The PDK used here is IHP SG13G2 with a modified .lib file: the timing, capacitance and power values were changed, while the .lef, .gds and wire RC files are unchanged. All results below are for the modified .lib, and differ from what the original PDK gives.

### config.mk
export PLATFORM = ihp-sg13g2
export DESIGN_NAME = spi_mem_port
export DESIGN_NICKNAME = d
export VERILOG_FILES = /design/src/rtl/spi_mem_port.sv
export SDC_FILE = /design/constraint.sdc
export NUM_CORES = 1
export LEC_CHECK = 0
export BUFFER_PORTS_ARGS = -buffer_cell sg13g2_buf_4
export CAP_MARGIN = 15
export CORE_ASPECT_RATIO = 0.75
export CORE_MARGIN = 20
export CORE_UTILIZATION = 45
export CTS_CLUSTER_DIAMETER = 100
export DETAILED_ROUTE_END_ITERATION = 16
export LIB_FILES = /design/modified/sg13g2_stdcell_typ_1p20V_25C.lib
export PLACE_DENSITY = 0.77
export SETUP_SLACK_MARGIN = 0.5
export SYNTH_ARGS = -nofsm -noshare
export SYNTH_HDL_FRONTEND = slang
export SYNTH_SLANG_ARGS = --single-unit
### constraint.sdc
create_clock -name clk -period 1.04 [get_ports clk]
set_input_delay 0.104 -clock clk [delete_from_list [all_inputs] [get_ports clk]]
set_output_delay 0.104 -clock clk [all_outputs]
set_load 0.02 [all_outputs]
### src/rtl/spi_mem_port.sv
// spi_mem_port: serial programming and readback port for N memory banks.
// Frames on cs_n/mosi (sampled on posedge clk), MSB first:
//   cmd(1=write) | bank[BANK_W] | addr[ADDR_W] | write: data[DATA_W]
//                                              | read : turnaround, DATA_W miso slots
// Ports:
//   clk, rst          system clock, synchronous active-high reset
//   cs_n, mosi, miso  serial pins (miso is the only unregistered output)
//   lock_in           core executing; write commits are refused
//   mem_rdata_in      per-bank read data, bank b at [b*DATA_W +: DATA_W]
//   mem_addr_out      address to all banks, held until the next header completes
//   mem_wdata_out     write data to all banks
//   mem_wen_out       one-hot, single-cycle write strobe
//   busy_out          frame in progress
//   frame_done_out    one-cycle pulse on successful frame completion
//   err_out           sticky error (abort, locked write, bad bank), cleared by rst
module spi_mem_port #(
    parameter int unsigned DATA_W    = 8,
    parameter int unsigned ADDR_W    = 4,
    parameter int unsigned BANK_W    = 1,
    parameter int unsigned NUM_BANKS = 2
) (
    input  logic                          clk,
    input  logic                          rst,
    input  logic                          cs_n,
    input  logic                          mosi,
    output logic                          miso,
    input  logic                          lock_in,
    input  logic [NUM_BANKS*DATA_W-1:0]   mem_rdata_in,
    output logic [ADDR_W-1:0]             mem_addr_out,
    output logic [DATA_W-1:0]             mem_wdata_out,
    output logic [NUM_BANKS-1:0]          mem_wen_out,
    output logic                          busy_out,
    output logic                          frame_done_out,
    output logic                          err_out
);

    localparam int unsigned HDR_W = 1 + BANK_W + ADDR_W;
    localparam int unsigned CNT_W = $clog2(HDR_W + DATA_W + 1);

    typedef enum logic [2:0] {IDLE, HDR, WDATA, TURN, RDATA, DRAIN} state_t;

    state_t                 r_state, w_state_next;
    logic                   r_cs_prev;
    logic [CNT_W-1:0]       r_cnt, w_cnt_next;
    logic [HDR_W-2:0]       r_hdr, w_hdr_next;
    logic [DATA_W-2:0]      r_wshift, w_wshift_next;
    logic [DATA_W-1:0]      r_out, w_out_next;
    logic [BANK_W-1:0]      r_bank, w_bank_next;
    logic [ADDR_W-1:0]      r_addr, w_addr_next;
    logic [DATA_W-1:0]      r_wdata, w_wdata_next;
    logic [NUM_BANKS-1:0]   r_wen, w_wen_next;
    logic                   r_done, w_done_next;
    logic                   r_err, w_err_next;
    logic                   r_busy;

    logic [HDR_W-1:0]       w_hdr_full;
    logic [DATA_W-1:0]      w_word;
    logic [NUM_BANKS-1:0]   w_bank_onehot;
    logic [DATA_W-1:0]      w_bank_rdata;
    logic                   w_bank_valid;
    logic                   w_in_frame;

    assign w_hdr_full = {r_hdr, mosi};
    assign w_word     = {r_wshift, mosi};
    assign w_in_frame = (r_state == HDR) || (r_state == WDATA) ||
                        (r_state == TURN) || (r_state == RDATA);

    // Bank decode; an unimplemented bank yields an all-zero strobe and read word.
    always_comb begin
        w_bank_onehot = '0;
        w_bank_rdata  = '0;
        for (int b = 0; b < int'(NUM_BANKS); b++) begin
            if (r_bank == BANK_W'(b)) begin
                w_bank_onehot[b] = 1'b1;
                w_bank_rdata     = mem_rdata_in[b*DATA_W +: DATA_W];
            end
        end
    end
    assign w_bank_valid = |w_bank_onehot;

    // Next-state and next-output logic.
    always_comb begin
        w_state_next  = r_state;
        w_cnt_next    = r_cnt;
        w_hdr_next    = r_hdr;
        w_wshift_next = r_wshift;
        w_out_next    = r_out;
        w_bank_next   = r_bank;
        w_addr_next   = r_addr;
        w_wdata_next  = r_wdata;
        w_wen_next    = '0;
        w_done_next   = 1'b0;
        w_err_next    = r_err;

        if (cs_n && w_in_frame) begin
            // Master deselected before the frame finished.
            w_state_next = IDLE;
            w_out_next   = '0;
            w_err_next   = 1'b1;
        end else begin
            case (r_state)
                IDLE: begin
                    // Start only on an observed high-to-low transition of cs_n.
                    if (!cs_n && r_cs_prev) begin
                        w_hdr_next   = (HDR_W-1)'(mosi);
                        w_cnt_next   = CNT_W'(1);
                        w_state_next = HDR;
                    end
                end
                HDR: begin
                    w_hdr_next = w_hdr_full[HDR_W-2:0];
                    w_cnt_next = r_cnt + CNT_W'(1);
                    if (r_cnt == CNT_W'(HDR_W - 1)) begin
                        w_bank_next  = w_hdr_full[HDR_W-2 -: BANK_W];
                        w_addr_next  = w_hdr_full[ADDR_W-1:0];
                        w_cnt_next   = '0;
                        w_state_next = w_hdr_full[HDR_W-1] ? WDATA : TURN;
                    end
                end
                WDATA: begin
                    w_wshift_next = w_word[DATA_W-2:0];
                    w_cnt_next    = r_cnt + CNT_W'(1);
                    if (r_cnt == CNT_W'(DATA_W - 1)) begin
                        w_state_next = DRAIN;
                        if (w_bank_valid && !lock_in) begin
                            w_wdata_next = w_word;
                            w_wen_next   = w_bank_onehot;
                            w_done_next  = 1'b1;
                        end else begin
                            w_err_next = 1'b1;
                        end
                    end
                end
                TURN: begin
                    w_out_next   = w_bank_valid ? w_bank_rdata : '0;
                    w_err_next   = r_err | ~w_bank_valid;
                    w_cnt_next   = '0;
                    w_state_next = RDATA;
                end
                RDATA: begin
                    // Last slot is sampled by the master at this edge; no shift needed.
                    if (r_cnt == CNT_W'(DATA_W - 1)) begin
                        w_out_next   = '0;
                        w_done_next  = w_bank_valid;
                        w_state_next = DRAIN;
                    end else begin
                        w_out_next = {r_out[DATA_W-2:0], 1'b0};
                        w_cnt_next = r_cnt + CNT_W'(1);
                    end
                end
                DRAIN: begin
                    if (cs_n) begin
                        w_state_next = IDLE;
                    end
                end
                default: w_state_next = IDLE;
            endcase
        end
    end

    // State and output registers.
    always_ff @(posedge clk) begin
        if (rst) begin
            r_state   <= IDLE;
            r_cs_prev <= 1'b0;
            r_cnt     <= '0;
            r_hdr     <= '0;
            r_wshift  <= '0;
            r_out     <= '0;
            r_bank    <= '0;
            r_addr    <= '0;
            r_wdata   <= '0;
            r_wen     <= '0;
            r_done    <= 1'b0;
            r_err     <= 1'b0;
            r_busy    <= 1'b0;
        end else begin
            r_state   <= w_state_next;
            r_cs_prev <= cs_n;
            r_cnt     <= w_cnt_next;
            r_hdr     <= w_hdr_next;
            r_wshift  <= w_wshift_next;
            r_out     <= w_out_next;
            r_bank    <= w_bank_next;
            r_addr    <= w_addr_next;
            r_wdata   <= w_wdata_next;
            r_wen     <= w_wen_next;
            r_done    <= w_done_next;
            r_err     <= w_err_next;
            r_busy    <= (w_state_next != IDLE);
        end
    end

    assign miso           = ((r_state == TURN) || (r_state == RDATA)) ? r_out[DATA_W-1] : 1'b0;
    assign mem_addr_out   = r_addr;
    assign mem_wdata_out  = r_wdata;
    assign mem_wen_out    = r_wen;
    assign busy_out       = r_busy;
    assign frame_done_out = r_done;
    assign err_out        = r_err;

endmodule

### ihp-sg13g2_excerpts/config.mk
# Some lines of ihp-sg13g2/config.mk
# The design's config.mk overrides what is set with ?=.
export DONT_USE_CELLS += \
sg13g2_lgcp_1 \
sg13g2_sighold \
sg13g2_slgcp_1 \
sg13g2_dfrbp_2
export MIN_ROUTING_LAYER    ?= Metal2
export MAX_ROUTING_LAYER    ?= Metal5
### ihp-sg13g2_excerpts/tech.lef
# Some lines of ihp-sg13g2/lef/sg13g2_tech.lef
LAYER Metal1
  TYPE ROUTING ;
  DIRECTION HORIZONTAL ;
  PITCH 0.42 ;
  WIDTH 0.16 ;
END Metal1
LAYER Metal2
  TYPE ROUTING ;
  DIRECTION VERTICAL ;
  PITCH 0.48 ;
  WIDTH 0.20 ;
END Metal2
LAYER Metal3
  TYPE ROUTING ;
  DIRECTION HORIZONTAL ;
  PITCH 0.42 ;
  WIDTH 0.20 ;
END Metal3
LAYER Metal4
  TYPE ROUTING ;
  DIRECTION VERTICAL ;
  PITCH 0.48 ;
  WIDTH 0.20 ;
END Metal4
LAYER Metal5
  TYPE ROUTING ;
  DIRECTION HORIZONTAL ;
  PITCH 0.42 ;
  WIDTH 0.20 ;
END Metal5
# Some lines of ihp-sg13g2/lef/sg13g2_stdcell.lef
SITE CoreSite
  CLASS CORE ;
  SIZE 0.48 BY 3.78 ;
END CoreSite
### ihp-sg13g2_excerpts/setRC.tcl
# Some lines of ihp-sg13g2/setRC.tcl
# kohm/um and pF/um, for estimates until the routed wires are extracted.
set_layer_rc -layer Metal2 -resistance 2.53519E-03 -capacitance 1.69121E-04
set_layer_rc -layer Metal3 -resistance 1.54329E-03 -capacitance 1.82832E-04
set_layer_rc -layer Metal4 -resistance 6.31424E-04 -capacitance 1.66454E-04
set_layer_rc -layer Metal5 -resistance 6.84051E-04 -capacitance 8.57431E-05
set_wire_rc -signal -resistance 2.07259E-03 -capacitance 1.73072E-04
set_wire_rc -clock -resistance 2.48603E-03 -capacitance 1.44812E-04
### ihp-sg13g2_excerpts/modified/cells.lib
/* Modified .lib (not the original IHP SG13G2 values) */
/* An excerpt, not the whole library; the values are the modified ones that the flow read. Cells:
   for some kinds of gate, the type with the most instances after synthesis (run 1). It also covers
   part of the worst setup path after synthesis (run 1). Some of that path's arcs have their delay
   table, with only the index points near the path's slews and loads. Further tables are examples,
   with their first few index points only. Everything else is left out. */
/* /design/modified/sg13g2_stdcell_typ_1p20V_25C.lib (modified) */
library (sg13g2_stdcell_typ_1p20V_25C) {
  delay_model : table_lookup;
  capacitive_load_unit (1,pf);
  leakage_power_unit : "1pW";
  time_unit : "1ns";
  voltage_unit : "1V";
  input_threshold_pct_fall : 50;
  input_threshold_pct_rise : 50;
  nom_voltage : 1.2;
  output_threshold_pct_fall : 50;
  output_threshold_pct_rise : 50;
  slew_lower_threshold_pct_fall : 20;
  slew_lower_threshold_pct_rise : 20;
  slew_upper_threshold_pct_fall : 80;
  slew_upper_threshold_pct_rise : 80;
  power_lut_template (POWER_7x7ds1) {
    variable_1 : input_transition_time;
    variable_2 : total_output_net_capacitance;
  }
  lu_table_template (TIMING_DELAY_7x7ds1) {
    variable_1 : input_net_transition;
    variable_2 : total_output_net_capacitance;
  }
  power_lut_template (passive_POWER_7x1ds1) {
    variable_1 : input_transition_time;
  }
  cell (sg13g2_a21oi_1) {
    area : 9.072;
    cell_leakage_power : 119.056;
    pin (Y) {
      direction : "output";
      function : "!((A1*A2)+B1)";
      max_capacitance : 0.3;
      timing () {
        related_pin : "A2";
        timing_sense : negative_unate;
        timing_type : combinational;
        cell_rise (TIMING_DELAY_7x7ds1) {
          index_1 ("0.0186, 0.0966");
          index_2 ("0.001, 0.0234");
          values ( \
            "0.0439564, 0.149161", \
            "0.0664996, 0.17571" \
          );
        }
      }
      internal_power () {
        related_pin : "B1";
        rise_power (POWER_7x7ds1) {
          index_1 ("0.0186, 0.0966, 0.174");
          index_2 ("0.001, 0.0234");
          values ( \
            "0.00227092, 0.00272402", \
            "0.00221073, 0.00247201", \
            "0.00236667, 0.00239449" \
          );
        }
      }
    }
    pin (A1) {
      direction : "input";
      capacitance : 0.00283308;
    }
    pin (A2) {
      direction : "input";
      capacitance : 0.00286652;
    }
    pin (B1) {
      direction : "input";
      capacitance : 0.00270559;
    }
  }
  cell (sg13g2_and2_1) {
    area : 9.072;
    cell_leakage_power : 137.61;
    pin (X) {
      direction : "output";
      function : "(A*B)";
      max_capacitance : 0.3;
      timing () {
        related_pin : "A";
        timing_sense : positive_unate;
        timing_type : combinational;
        cell_rise (TIMING_DELAY_7x7ds1) {
          index_1 ("0.0186, 0.0966, 0.174");
          index_2 ("0.001, 0.0234, 0.039");
          values ( \
            "0.0411044, 0.0837508, 0.110847", \
            "0.0610621, 0.104312, 0.131361", \
            "0.0741588, 0.117921, 0.14511" \
          );
        }
      }
    }
    pin (A) {
      direction : "input";
      capacitance : 0.00300022;
    }
    pin (B) {
      direction : "input";
      capacitance : 0.00299262;
    }
  }
  cell (sg13g2_buf_1) {
    area : 7.2576;
    cell_leakage_power : 129.071;
    pin (X) {
      direction : "output";
      function : "A";
      max_capacitance : 0.3;
    }
    pin (A) {
      direction : "input";
      capacitance : 0.00312348;
    }
  }
  cell (sg13g2_buf_2) {
    area : 9.072;
    pin (X) {
      direction : "output";
      function : "A";
      max_capacitance : 0.6;
      timing () {
        related_pin : "A";
        timing_sense : positive_unate;
        timing_type : combinational;
        cell_fall (TIMING_DELAY_7x7ds1) {
          index_1 ("0.0186, 0.0966");
          index_2 ("0.001, 0.0468");
          values ( \
            "0.0518905, 0.104183", \
            "0.0827294, 0.136127" \
          );
        }
      }
    }
    pin (A) {
      direction : "input";
      capacitance : 0.00361458;
    }
  }
  cell (sg13g2_dfrbpq_1) {
    area : 48.9888;
    cell_leakage_power : 464.57;
    pin (Q) {
      direction : "output";
      function : "IQ";
      max_capacitance : 0.3;
      timing () {
        related_pin : "CLK";
        timing_sense : non_unate;
        timing_type : rising_edge;
        cell_rise (TIMING_DELAY_7x7ds1) {
          index_1 ("0.0186, 0.0966, 0.174");
          index_2 ("0.001, 0.0234, 0.039");
          values ( \
            "0.121923, 0.172814, 0.2066", \
            "0.151229, 0.202568, 0.236445", \
            "0.171251, 0.222495, 0.256363" \
          );
        }
      }
    }
    pin (CLK) {
      direction : "input";
      capacitance : 0.00315744;
      internal_power () {
        rise_power (passive_POWER_7x1ds1) {
          index_1 ("0.0186, 0.0966");
          values ( \
            "0.00883744, 0.0085284" \
          );
        }
      }
    }
    pin (D) {
      direction : "input";
      capacitance : 0.00161837;
    }
    pin (RESET_B) {
      direction : "input";
      capacitance : 0.00579879;
    }
    ff (IQ,IQN) {
      clear : "RESET_B'";
      clocked_on : "CLK";
      next_state : "D";
    }
  }
  cell (sg13g2_inv_1) {
    area : 5.4432;
    cell_leakage_power : 63.0032;
    pin (Y) {
      direction : "output";
      function : "!(A)";
      max_capacitance : 0.3;
      timing () {
        related_pin : "A";
        timing_sense : negative_unate;
        timing_type : combinational;
        cell_rise (TIMING_DELAY_7x7ds1) {
          index_1 ("0.0186, 0.0966");
          index_2 ("0.001, 0.0234");
          values ( \
            "0.0222099, 0.0916887", \
            "0.0430201, 0.137569" \
          );
        }
      }
    }
    pin (A) {
      direction : "input";
      capacitance : 0.00312552;
    }
  }
  cell (sg13g2_mux2_1) {
    area : 18.144;
    cell_leakage_power : 177.364;
    pin (X) {
      direction : "output";
      function : "(!S*A0)+(S*A1)";
      max_capacitance : 0.3;
      timing () {
        related_pin : "A0";
        timing_sense : positive_unate;
        timing_type : combinational;
        cell_rise (TIMING_DELAY_7x7ds1) {
          index_1 ("0.0186, 0.0966");
          index_2 ("0.001, 0.0234");
          values ( \
            "0.0466575, 0.0883638", \
            "0.0676308, 0.109534" \
          );
        }
      }
    }
    pin (A0) {
      direction : "input";
      capacitance : 0.00325324;
    }
    pin (A1) {
      direction : "input";
      capacitance : 0.00337499;
    }
    pin (S) {
      direction : "input";
      capacitance : 0.00590886;
    }
  }
  cell (sg13g2_nand2_1) {
    area : 7.2576;
    cell_leakage_power : 79.6207;
    pin (Y) {
      direction : "output";
      function : "!(A*B)";
      max_capacitance : 0.3;
      timing () {
        related_pin : "B";
        timing_sense : negative_unate;
        timing_type : combinational;
        cell_fall (TIMING_DELAY_7x7ds1) {
          index_1 ("0.0966, 0.174, 0.3294");
          index_2 ("0.001, 0.0234");
          values ( \
            "0.0405922, 0.112241", \
            "0.0503004, 0.133524", \
            "0.0627865, 0.168358" \
          );
        }
      }
      internal_power () {
        related_pin : "B";
        rise_power (POWER_7x7ds1) {
          index_1 ("0.0186, 0.0966, 0.174");
          index_2 ("0.001, 0.0234");
          values ( \
            "0.00159206, 0.00171248", \
            "0.00146756, 0.00160138", \
            "0.00156251, 0.00155105" \
          );
        }
      }
    }
    pin (A) {
      direction : "input";
      capacitance : 0.00334768;
    }
    pin (B) {
      direction : "input";
      capacitance : 0.00345462;
    }
  }
  cell (sg13g2_nand3_1) {
    area : 9.072;
    pin (Y) {
      direction : "output";
      function : "!(A*B*C)";
      max_capacitance : 0.3;
      timing () {
        related_pin : "A";
        timing_sense : negative_unate;
        timing_type : combinational;
        cell_fall (TIMING_DELAY_7x7ds1) {
          index_1 ("0.0186, 0.0966");
          index_2 ("0.001, 0.0234");
          values ( \
            "0.0298721, 0.122565", \
            "0.047206, 0.147615" \
          );
        }
      }
    }
    pin (A) {
      direction : "input";
      capacitance : 0.00334053;
    }
    pin (B) {
      direction : "input";
      capacitance : 0.00349101;
    }
    pin (C) {
      direction : "input";
      capacitance : 0.00345584;
    }
  }
  cell (sg13g2_nor2_1) {
    area : 7.2576;
    cell_leakage_power : 46.4372;
    pin (Y) {
      direction : "output";
      function : "!(A+B)";
      max_capacitance : 0.3;
    }
    pin (A) {
      direction : "input";
      capacitance : 0.00316231;
    }
    pin (B) {
      direction : "input";
      capacitance : 0.00303582;
    }
  }
  cell (sg13g2_nor4_2) {
    area : 21.7728;
    pin (Y) {
      direction : "output";
      function : "!(A+B+C+D)";
      max_capacitance : 0.6;
      timing () {
        related_pin : "C";
        timing_sense : negative_unate;
        timing_type : combinational;
        cell_rise (TIMING_DELAY_7x7ds1) {
          index_1 ("0.0186, 0.0966, 0.174");
          index_2 ("0.001, 0.0468");
          values ( \
            "0.0869151, 0.348181", \
            "0.109407, 0.372998", \
            "0.124526, 0.396071" \
          );
        }
      }
    }
    pin (A) {
      direction : "input";
      capacitance : 0.00598924;
    }
    pin (B) {
      direction : "input";
      capacitance : 0.00594585;
    }
    pin (C) {
      direction : "input";
      capacitance : 0.00589894;
    }
    pin (D) {
      direction : "input";
      capacitance : 0.00575533;
    }
  }
  cell (sg13g2_o21ai_1) {
    area : 9.072;
    cell_leakage_power : 102.578;
    pin (Y) {
      direction : "output";
      function : "!((A1+A2)*B1)";
      max_capacitance : 0.3;
      timing () {
        related_pin : "A1";
        timing_sense : negative_unate;
        timing_type : combinational;
        cell_rise (TIMING_DELAY_7x7ds1) {
          index_1 ("0.0186, 0.0966");
          index_2 ("0.001, 0.0234");
          values ( \
            "0.051468, 0.172193", \
            "0.0734182, 0.197145" \
          );
        }
      }
    }
    pin (A1) {
      direction : "input";
      capacitance : 0.00320297;
    }
    pin (A2) {
      direction : "input";
      capacitance : 0.00317357;
    }
    pin (B1) {
      direction : "input";
      capacitance : 0.00304915;
    }
  }
  cell (sg13g2_or2_1) {
    area : 9.072;
    cell_leakage_power : 101.108;
    pin (X) {
      direction : "output";
      function : "(A+B)";
      max_capacitance : 0.3;
      timing () {
        related_pin : "B";
        timing_sense : positive_unate;
        timing_type : combinational;
        cell_fall (TIMING_DELAY_7x7ds1) {
          index_1 ("0.0186, 0.0966");
          index_2 ("0.001, 0.0234, 0.039");
          values ( \
            "0.0653724, 0.114604, 0.141855", \
            "0.0896625, 0.139552, 0.16705" \
          );
        }
      }
    }
    pin (A) {
      direction : "input";
      capacitance : 0.00254281;
    }
    pin (B) {
      direction : "input";
      capacitance : 0.00236603;
    }
  }
  cell (sg13g2_tiehi) {
    area : 7.2576;
    cell_leakage_power : 47.0335;
    pin (L_HI) {
      direction : "output";
      function : "1";
    }
  }
  cell (sg13g2_xnor2_1) {
    area : 14.5152;
    cell_leakage_power : 124.651;
    pin (Y) {
      direction : "output";
      function : "!(A^B)";
      max_capacitance : 0.3;
      timing () {
        related_pin : "A";
        timing_sense : non_unate;
        timing_type : combinational;
        cell_rise (TIMING_DELAY_7x7ds1) {
          index_1 ("0.0186, 0.0966, 0.174");
          index_2 ("0.001, 0.0234, 0.039");
          values ( \
            "0.0331816, 0.113713, 0.168572", \
            "0.0499821, 0.133336, 0.188416", \
            "0.0604188, 0.150284, 0.20584" \
          );
        }
      }
    }
    pin (A) {
      direction : "input";
      capacitance : 0.00713967;
    }
    pin (B) {
      direction : "input";
      capacitance : 0.00646215;
    }
  }
}
Results with the modified .lib:
* Use of the excerpt's cells after synthesis (run 1)
** Cells by type
- dfrbpq_1 :: count 46, total area 2253.5 um^2
- nand2_1 :: count 45, total area 326.6 um^2
- a21oi_1 :: count 39, total area 353.8 um^2
- nor2_1 :: count 22, total area 159.7 um^2
- buf_1 :: count 12, total area 87.1 um^2
- o21ai_1 :: count 10, total area 90.7 um^2
- mux2_1 :: count 8, total area 145.2 um^2
- and2_1 :: count 8, total area 72.6 um^2
- inv_1 :: count 5, total area 27.2 um^2
- nand3_1 :: count 3, total area 27.2 um^2
- nor4_2 :: count 2, total area 43.5 um^2
- buf_2 :: count 2, total area 18.1 um^2
- or2_1 :: count 2, total area 18.1 um^2
- xnor2_1 :: count 1, total area 14.5 um^2
- tiehi :: count 1, total area 7.3 um^2
- types not in the excerpt (11) :: count 60, total area 638.1 um^2
- total :: count 266, total area 4283.2 um^2

* Slew, load and delay along the worst setup path after synthesis (run 1)
OpenSTA, ideal clock, no wires.
** Start of the path
- Path type :: reg2reg
- Launch clock arrival :: 0.0000 ns
** Arc by arc
- dfrbpq_1 :: arc CLK to Q, transitions rise to rise, input slew 0.0000 ns, fanout 7, load 0.0221 pF, arc delay 0.1627 ns, output arrival 0.1627 ns
- nand3_1 :: arc A to Y, transitions rise to fall, input slew 0.0765 ns, fanout 3, load 0.0086 pF, arc delay 0.0761 ns, output arrival 0.2388 ns
- or2_1 :: arc B to X, transitions fall to fall, input slew 0.0691 ns, fanout 1, load 0.0036 pF, arc delay 0.0868 ns, output arrival 0.3256 ns
- buf_2 :: arc A to X, transitions fall to fall, input slew 0.0232 ns, fanout 5, load 0.0168 pF, arc delay 0.0717 ns, output arrival 0.3973 ns
- nor4_2 :: arc C to Y, transitions fall to rise, input slew 0.0328 ns, fanout 8, load 0.0287 pF, arc delay 0.2495 ns, output arrival 0.6467 ns
- nand2_1 :: arc B to Y, transitions rise to fall, input slew 0.2827 ns, fanout 1, load 0.0028 pF, arc delay 0.0671 ns, output arrival 0.7138 ns
- a21oi_1 :: arc A2 to Y, transitions fall to rise, input slew 0.0414 ns, fanout 1, load 0.0016 pF, arc delay 0.0534 ns, output arrival 0.7673 ns
** At the end point
- Data arrival time :: 0.7673 ns
- Data required time :: 0.9446 ns
- Setup slack :: 0.1773 ns

Results with the modified .lib:
==> metrics.yaml, run 1 <==
ys_seq_area_share_pct: 52.6
metal4_wirelength_um: 454
post_route_cells_drive_above_1_share_pct: 38.9
dp.final_hpwl_um: 6850
metal4_usage_pct: 0
postLayoutCoreUtil_pct: 73.1
first_pass_iters: 4
final_max_slew_viol_count: 0
drc: 0
worst_slew_margin_rel_pct: 91.9
routed-wl-metal3_um: 4370
core-area_sq_um: 8920
yosysWarnings: 1
syn2layout_area_growth_pct: 52.1
p_per_area_nw_per_um2: 453
min_path_type: "in -> reg"
timing.critical_path.max_delay_family: "buffers and inverters"
final-setup-viol-count: 0
count_of_hold_buffers_inserted_by_post_cts_repair: 0
cellLeakagePower_nw: 181
tritoncts.num_buffers: 9
grt_usage_pct: 6.98
worst_ep_arrival_time_ns: 0.82
layout_commonest_cell: "buf_1"
setup_tns_ns: 0
yosys.cell_types.count: 26
fin_total_pwr_w: 0.00295
layout_common_cells: "buf_1 (53), tiehi (46), buf_4 (35), buf_8 (27), a21oi_1 (26)"
rsz0062_at_grt: "yes"
metal2_usage_pct: 17.8
wl_um: 10300
cts.sinks: 46
clockRootBuffer: "buf_4"
drt_iter0_drc: 119
critical_path.n_buffers_inverters: 2
weighted_congestion_at_the_end_of_routability_driven_global_placement: 0.484
overflow: 0
worstReg2RegStart: "r_state[1]"
core.rowCount: 21
floorplan.die_area_sq_um: 19000
setup.worst_path.class: "reg -> out"
run_status: "finished clean"
worst_case_vdd_ir_drop_mv: 4.52
synthesis.instances: 266
synth.ff_latch_count: 46
critical_path_peak_fanout: 4
timing.critical_path.cells: "nor2_2, a22oi_1, buf_2, nor2b_2, buf_4"
drv_fanout: 0
critical_path.startpoint_type: "flop"
clk_pin_slew_worst_paths_ns: 0.04
antenna_left: 0
floorplan.initialDensity_pct: 48.0
nets: 446
number_of_global_route_vias_before_repair: 2357
highest_delay_cell_along_the_critical_path: "dfrbpq_2"
placement.io_buffers: 38
synthesis.area_per_instance_sq_um: 16.1
timing.critical_path.required_ns: 0.94
grt_first_pass_wirelength_um: 15200
floorplan.io_pins: 39
max_freq_ghz: 1.09
cts_max_level: 3
grt_busiest_layer: "Metal2"
antenna_found_initial: 0
final_min_period_over_clock_period_pct: 88.4
crit_start: "r_state[0]"
crit_path_end_kind: "output port"
fillerInstances: 399
final_period_demand_of_the_worst_path_ns: 0.919
wl_per_cell_um: 24.0
hold_violations: 0
route.detailed.vias_per_inst: 5.63
netlist_area_sq_um: 4280
clock_latency_at_the_later_pin_of_the_worst_skew_pair_ns: 0.21
timing_worst_slew_pin_value_ns: 0.203
fin_skew_ns: 0.00934
die-width_um: 153
grt_util_metal3_pct: 11.0
dieHeight_um: 124
ctsLongestPathBuffers: 2
finalHoldWorstSlack_ns: 0.0432
routed-via-count: 2415
hp-start: "mosi"
max_capacitance_violation_count: 0
route.layer.metal2.wl_um: 5490
nWellTaps: 0
diodes: 0
max_stage_delay_on_crit_path_ns: 0.17
maximum_number_of_pins_on_one_net_before_global_route_repair: 9
tritoncts: "done"
==> layer usage <==
metal	share of wire, %	up-vias
Metal3	42	85
Metal4	4.4	0
Metal1	-	1240
Metal5	0	-
Metal2	53	1090
==> stage by stage <==
step                      instance area [sq um]  cells  setup slack (ns)
after floorplan                            4770    311             0.189
after global placement                     5350    360             0.115
after detailed placement                   5350    360            0.0793
after CTS                                  6160    407             0.158
after global routing                       6510    429            0.0741
final                                      6510    429             0.121
==> worst paths after layout <==
check,slack (ns),cells past startpoint,endpoint
worst max-delay path,0.12,5,miso
worst max register to register,0.13,8,r_cnt[1]
worst min register to register,0.22,1,r_cnt[2]
worst min-delay path,0.04,3,r_wshift[0]
==> flip-flops by register name (all words and copies together), names as in the netlist <==
name	cells
r_bank	1
busy_out	1
mem_addr_out	4
err_out	1
mem_wen_out	2
r_cnt	4
r_hdr	5
mem_wdata_out	8
r_cs_prev	1
r_out	8
r_state	3
frame_done_out	1
r_wshift	7
==> timing repair <==
action | 4_1_cts | 5_1_grt
pin swaps | 28 | 30
setup endpoints to repair | 63 | 63
setup buffers | 32 | 22
gates resized for setup | 79 | 41
==> synthesized netlist by cell type <==
| library cell | instances | area (sq um) |
|---|---|---|
| nand3b_1 | 1 | 12.7 |
| a21o_1 | 9 | 114 |
| xnor2_1 | 1 | 14.5 |
| nor3_1 | 6 | 54.4 |
| nand4_1 | 2 | 21.8 |
| or2_1 | 2 | 18.1 |
| nor4_1 | 4 | 43.5 |
| nand3_1 | 3 | 27.2 |
| buf_2 | 2 | 18.1 |
| or3_1 | 1 | 12.7 |
| buf_1 | 12 | 87.1 |
| dfrbpq_1 | 46 | 2250 |
| nor4_2 | 2 | 43.5 |
| o21ai_1 | 10 | 90.7 |
| mux2_1 | 8 | 145 |
| and2_1 | 8 | 72.6 |
| a21oi_1 | 39 | 354 |
| nand2_1 | 45 | 327 |
| a221oi_1 | 2 | 29.0 |
| a22oi_1 | 16 | 174 |
| nor2_1 | 22 | 160 |
| and3_1 | 1 | 12.7 |
| nand2b_1 | 5 | 45.4 |
| tiehi | 1 | 7.26 |
| nor2b_1 | 13 | 118 |
| inv_1 | 5 | 27.2 |
==> cells by family after synthesis <==
kind of cell | synth area share, %
and+or+nand+nor | 22.6
AOI/OAI and AO/OA | 17.8
DFF | 52.6
buffers and inverters | 3.09
muxes | 3.39
xor gates and xnor gates | 0.339
other | 0.169
==> worst register-to-register path: stages, from the launching register on <==
cell      delay, ns
dfrbpq_2       0.17
buf_2          0.08
buf_8          0.06
nor2b_2        0.14
a22oi_1        0.08
o21ai_1        0.08
buf_1          0.11
nand2_1        0.04
o21ai_1        0.07
==> layout make-up <==
class                   instances  area [sq um]  share of cell area [%]
clock inverters                 2          10.9                   0.167
inverters                       5          32.7                   0.501
repair buffers                117          1510                    23.1
tie cells                      46           334                    5.13
clock buffers                  13           160                    2.45
multi-input cells             200          2180                    33.4
flip-flops and latches         46          2300                    35.2
==> power by group <==
part	switching, W	total (W)	internal [W]
registers	0.00000762	0.00193	0.00193
clock network	0.000447	0.000793	0.000346
logic	0.000124	0.000225	0.000101
total	0.000578	0.00295	0.00237
Note: power is estimated with default switching activity, not from simulation.
==> inputs of run 2 (changes only) <==
==> constraint.sdc (replaced) <==
create_clock -name clk -period 1.01 [get_ports clk]
set_input_delay 0.101 -clock clk [delete_from_list [all_inputs] [get_ports clk]]
set_output_delay 0.101 -clock clk [all_outputs]
set_load 0.02 [all_outputs]
Results with the modified .lib:
==> run 2 against run 1 <==
Compared with the run above:
- hold slack lost 0.0073 ns
- cell count shrank 1.2%
- total power grew 1.6%
- design area shrank 0.56%
- register-to-register slack lost 0.08 ns
==> metrics.yaml, run 2 (same netlist as run 1, synthesis figures left out) <==
nets: 442
critical_path_peak_fanout: 4
dp_worst_setup_slack_ns: 0.0618
count_of_hold_buffers_inserted_by_post_cts_repair: 0
rsz0062_at_grt: "yes"
fin_skew_ns: 0.00456
nWellTaps: 0
weighted_congestion_at_the_end_of_routability_driven_global_placement: 0.481
dp.final_hpwl_um: 6460
syn2layout_area_growth_pct: 51.2
floorplan.die_area_sq_um: 19000
cts.sinks: 46
max_capacitance_violation_count: 0
final_max_slew_viol_count: 0
first_pass_iters: 4
final-setup-viol-count: 0
number_of_global_route_vias_before_repair: 2335
final_min_period_over_clock_period_pct: 95.0
ctsLongestPathBuffers: 2
routed-via-count: 2371
postLayoutSetupSlackWorst_ns: 0.0510
wl_per_cell_um: 23.8
worst_case_vdd_ir_drop_mv: 8.68
core-area_sq_um: 8920
cts_max_level: 3
drv_fanout: 0
layout_commonest_cell: "buf_1"
post_route_cells_drive_above_1_share_pct: 38.9
setup.worst_path.class: "reg -> reg"
drc: 0
route.detailed.vias_per_inst: 5.59
floorplan.io_pins: 39
placement.io_buffers: 38
overflow: 0
tritoncts.num_buffers: 9
setup_tns_ns: 0
clock_latency_at_the_later_pin_of_the_worst_skew_pair_ns: 0.21
timing.critical_path.required_ns: 1.12
p_per_area_nw_per_um2: 463
layout_common_cells: "buf_1 (50), tiehi (46), buf_4 (33), nand2_1 (25), buf_8 (24)"
min_path_type: "in -> reg"
die-width_um: 153
cellLeakagePower_nw: 186
worst_slew_margin_rel_pct: 92.6
maximum_number_of_pins_on_one_net_before_global_route_repair: 9
wl_um: 10100
run_status: "finished clean"
drt_iter0_drc: 107
worst_ep_arrival_time_ns: 1.06
timing_worst_slew_pin_value_ns: 0.186
critical_path.startpoint_type: "flop"
max_freq_ghz: 1.04
antenna_found_initial: 0
dieHeight_um: 124
floorplan.initialDensity_pct: 48.0
tritoncts: "done"
clk_pin_slew_worst_paths_ns: 0.04
clockRootBuffer: "buf_4"
final_period_demand_of_the_worst_path_ns: 0.959
diodes: 0
fillerInstances: 378
core.rowCount: 21
crit_path_end_kind: "flop"
antenna_left: 0
grt_usage_pct: 6.65
grt_first_pass_wirelength_um: 14400
hold_violations: 0
==> run 2: changes by cell type in the layout (fill, tap and decap cells not counted), moves of 2 or more <==
cell | before | now
a21oi_1 | 26 | 21
a21oi_2 | 13 | 18
nand2_1 | 20 | 25
nand2_2 | 25 | 20
buf_1 | 53 | 50
buf_8 | 27 | 24
nor2_1 | 15 | 12
nor2_2 | 7 | 10
nor2b_1 | 5 | 8
nor2b_2 | 8 | 5
buf_2 | 15 | 17
buf_4 | 35 | 33
==> run 2: power breakdown <==
part,switching [W],internal [W]
clock network,0.000443,0.000346
registers,0.00000770,0.00198
logic,0.000124,0.0000949
total,0.000574,0.00242
==> run 2: worst paths after layout <==
kind	startpoint	end	slack, ns	cells after the start
max	r_cnt[1]	r_cnt[0]	0.05	7
min	mosi	r_wshift[0]	0.04	3
max reg2reg	r_cnt[1]	r_cnt[0]	0.05	7
min reg2reg	r_hdr[4]	r_hdr[4]	0.23	2
==> run 2: critical path, cell delays in order (launching register included) <==
cell	delay, ns
dfrbpq_2	0.16
nand3_1	0.10
buf_1	0.11
nor2_2	0.13
o21ai_1	0.13
buf_2	0.10
and3_1	0.06
nor3_2	0.08
==> run 2: repair_timing <==
action,4_1_cts,5_1_grt
endpoints found under the setup margin,63,63
setup buffers,33,17
pin swaps,14,30
gates resized for setup,72,45
==> run 2: per-stage QoR <==
| step | instances | utilization (%) | instance area [sq um] | hold WS [ns] | power (W) |
|---|---|---|---|---|---|
| global placement | 360 | 60.0 | 5350 | 0.220 | 0.00218 |
| CTS | 407 | 68.6 | 6110 | 0.0368 | 0.00298 |
| global route | 424 | 72.6 | 6480 | 0.0246 | 0.00309 |
| finish | 424 | 72.6 | 6480 | 0.0360 | 0.00300 |
| detailed placement | 360 | 60.0 | 5350 | 0.222 | 0.00218 |
| floorplan | 311 | - | 4770 | 0.178 | 0.00211 |
==> run 2: layout make-up <==
type | instances | area (sq um) | area share (%)
Sequential cell | 46 | 2300 | 35.4
Clock buffer | 12 | 152 | 2.35
Multi-Input combinational cell | 200 | 2190 | 33.8
Clock inverter | 2 | 10.9 | 0.168
Tie cell | 46 | 334 | 5.15
Inverter | 5 | 39.9 | 0.616
Timing Repair Buffer | 113 | 1460 | 22.5
==> run 2: layer usage <==
layer   wire (um)  global-route usage, %
Metal4        383                      0
Metal5          0                      0
Metal2       5430                   16.2
Metal3       4300                   11.0
==> inputs of run 3 (changes only) <==
--- a/config.mk
+++ b/config.mk
@@ -5,7 +5,7 @@
 export SDC_FILE = /design/constraint.sdc
 export NUM_CORES = 1
 export LEC_CHECK = 0
-export BUFFER_PORTS_ARGS = -buffer_cell sg13g2_buf_4
+export BUFFER_PORTS_ARGS = -buffer_cell sg13g2_buf_2
 export CAP_MARGIN = 15
 export CORE_ASPECT_RATIO = 0.75
 export CORE_MARGIN = 20
==> constraint.sdc (replaced) <==
create_clock -name clk -period 1.01 [get_ports clk]
set_input_delay 0.1515 -clock clk [delete_from_list [all_inputs] [get_ports clk]]
set_output_delay 0.1515 -clock clk [all_outputs]
set_load 0.02 [all_outputs]
Results with the modified .lib:
==> run 3 against run 2 <==
Compared with the run above:
- combinational power is essentially flat
- design area is 6.6% lower
- worst setup slack better by 0.020 ns
- cell count fell by 0.71%
- hold slack improved by 0.071 ns
- clock power is 4.1% higher
- clock skew increased by 0.0010 ns
- register-to-register slack improved by 0.03 ns
- largest power group unchanged
- critical path depth fell by 2
- non-clock buffer count is 4 lower
- clock-buffer cell count increased by 1
==> metrics.yaml, run 3 (same netlist as run 1, synthesis figures left out) <==
run_status: "finished clean"
fin_total_pwr_w: 0.00303
rsz0062_at_grt: "yes"
route.detailed.vias_per_inst: 5.71
weighted_congestion_at_the_end_of_routability_driven_global_placement: 0.490
wl_per_cell_um: 24.2
worstReg2RegStart: "r_state[0]"
antenna_left: 0
worst_slew_margin_rel_pct: 92.5
clk_pin_slew_worst_paths_ns: 0.04
cellLeakagePower_nw: 191
finalNonFillerCells: 421
grt_usage_pct: 7.22
critical_path.reg2reg.endpoint: "r_out[4]"
share_clk_of_total_power_pct: 27.1
setup.worst_path.class: "reg -> out"
post_place_cell_area_sq_um: 5150
placement.io_buffers: 38
p_per_area_nw_per_um2: 500
drv_fanout: 0
timing_worst_slew_pin_value_ns: 0.189
post_route_cells_drive_above_1_share_pct: 28.0
critical_path.startpoint_type: "flop"
max_freq_ghz: 1.07
final_min_period_over_clock_period_pct: 92.9
tritoncts.num_buffers: 9
number_of_global_route_vias_before_repair: 2395
layout_common_cells: "buf_1 (51), tiehi (46), buf_2 (40), a21oi_1 (38), nand2_1 (36)"
core.rowCount: 21
overflow: 0
first_pass_iters: 4
drc: 0
min_path_type: "in -> reg"
drt_iter0_drc: 178
core-area_sq_um: 8920
clock_latency_at_the_later_pin_of_the_worst_skew_pair_ns: 0.22
switching_share_pct: 19.7
crit_start: "r_state[0]"
crit_path_end_kind: "output port"
nWellTaps: 0
layout_commonest_cell: "buf_1"
clockRootBuffer: "buf_4"
floorplan.io_pins: 39
max_capacitance_violation_count: 0
critical_path_peak_fanout: 5
grt_first_pass_wirelength_um: 15500
intPower_w: 0.00243
cts_max_level: 3
hp-start: "mosi"
nets: 438
endpoint: "miso"
ff2ff_setup_slack_ns: 0.08
tritoncts: "done"
maximum_number_of_pins_on_one_net_before_global_route_repair: 9
worst-r2r-cell-count: 8
diodes: 0
cts.sinks: 46
die-width_um: 153
floorplan.initialDensity_pct: 48.0
antenna_found_initial: 0
setup_tns_ns: 0
postLayoutCoreUtil_pct: 67.8
stdcell_area_sq_um: 6050
worst_case_vdd_ir_drop_mv: 5.02
dieHeight_um: 124
count_of_hold_buffers_inserted_by_post_cts_repair: 0
wl_um: 10200
worst_ep_arrival_time_ns: 0.79
share_of_total_power_in_sequential_cells_pct: 65.7
comb_power_share_pct: 7.2
dp.final_hpwl_um: 6730
switching_power_summed_over_all_nets_w: 0.000597
floorplan.die_area_sq_um: 19000
syn2layout_area_growth_pct: 41.2
ctsLongestPathBuffers: 2
fin_skew_ns: 0.00557
timing.critical_path.required_ns: 0.86
final_max_slew_viol_count: 0
hold_violations: 0
routed-via-count: 2406
final-setup-viol-count: 0
numPlacedInstances: 362
final_period_demand_of_the_worst_path_ns: 0.939
## run 3: cell types whose count changed in the layout (fill, tap and decap cells not counted), sizes merged
cell / before / now
buf: 125 / 122
## run 3: worst max-delay path, stage by stage (launching register included)
cell and delay [ns]:
dfrbpq_2 0.19, nor2_2 0.09, a22oi_1 0.08, buf_2 0.09
nor2b_2 0.04, buf_2 0.08
## run 3: per-layer routing
layer,track usage [%],vias up,routed length (um)
Metal1,-,1218,-
Metal2,18.3,1074,5300
Metal3,11.3,114,4220
Metal4,0.266,0,656
Metal5,0,-,0
## run 3: worst min path at each step
stage	to	slack (ns)	depth (start not counted)
finish	mem_wdata_out[0]	0.11	3
global route	mem_wdata_out[0]	0.1	3
CTS	r_wshift[0]	0.1	3
detailed placement	r_wshift[6]	0.22	2
global placement	r_wshift[6]	0.22	2
floorplan	r_hdr[4]	0.21	2
## run 3: metrics by stage
stage	worst slack, ns	hold slack, ns
floorplan	0.159	0.211
global placement	0.102	0.218
detailed placement	0.0723	0.221
CTS	0.0789	0.0957
global route	0.0218	0.0960
finish	0.0713	0.107
## run 3: power groups by stage
stage	clock, W	sequential, W	combinational (W)
finish	0.000820	0.00199	0.000217
global route	0.000910	0.00199	0.000237
CTS	0.000837	0.00199	0.000190
detailed placement	0	0.00201	0.000148
global placement	0	0.00201	0.000144
floorplan	0	0.00201	0.0000929
## run 3: final cells by class
| class | count | area [sq um] |
|---|---|---|
| flip-flops and latches | 46 | 2280 |
| fillers | 429 | 2870 |
| multi-input cells | 200 | 2050 |
| inverters | 5 | 39.9 |
| repair buffers | 109 | 1180 |
| clock inverters | 2 | 10.9 |
| clock buffers | 13 | 160 |
| tie cells | 46 | 334 |
## run 3: timing repair
action,in CTS,in global routing
endpoints found under the hold margin,0,0
resized for setup,44,20
pin swaps,23,11
setup buffers,34,10
cloned,0,0
endpoints found under the setup margin,63,63
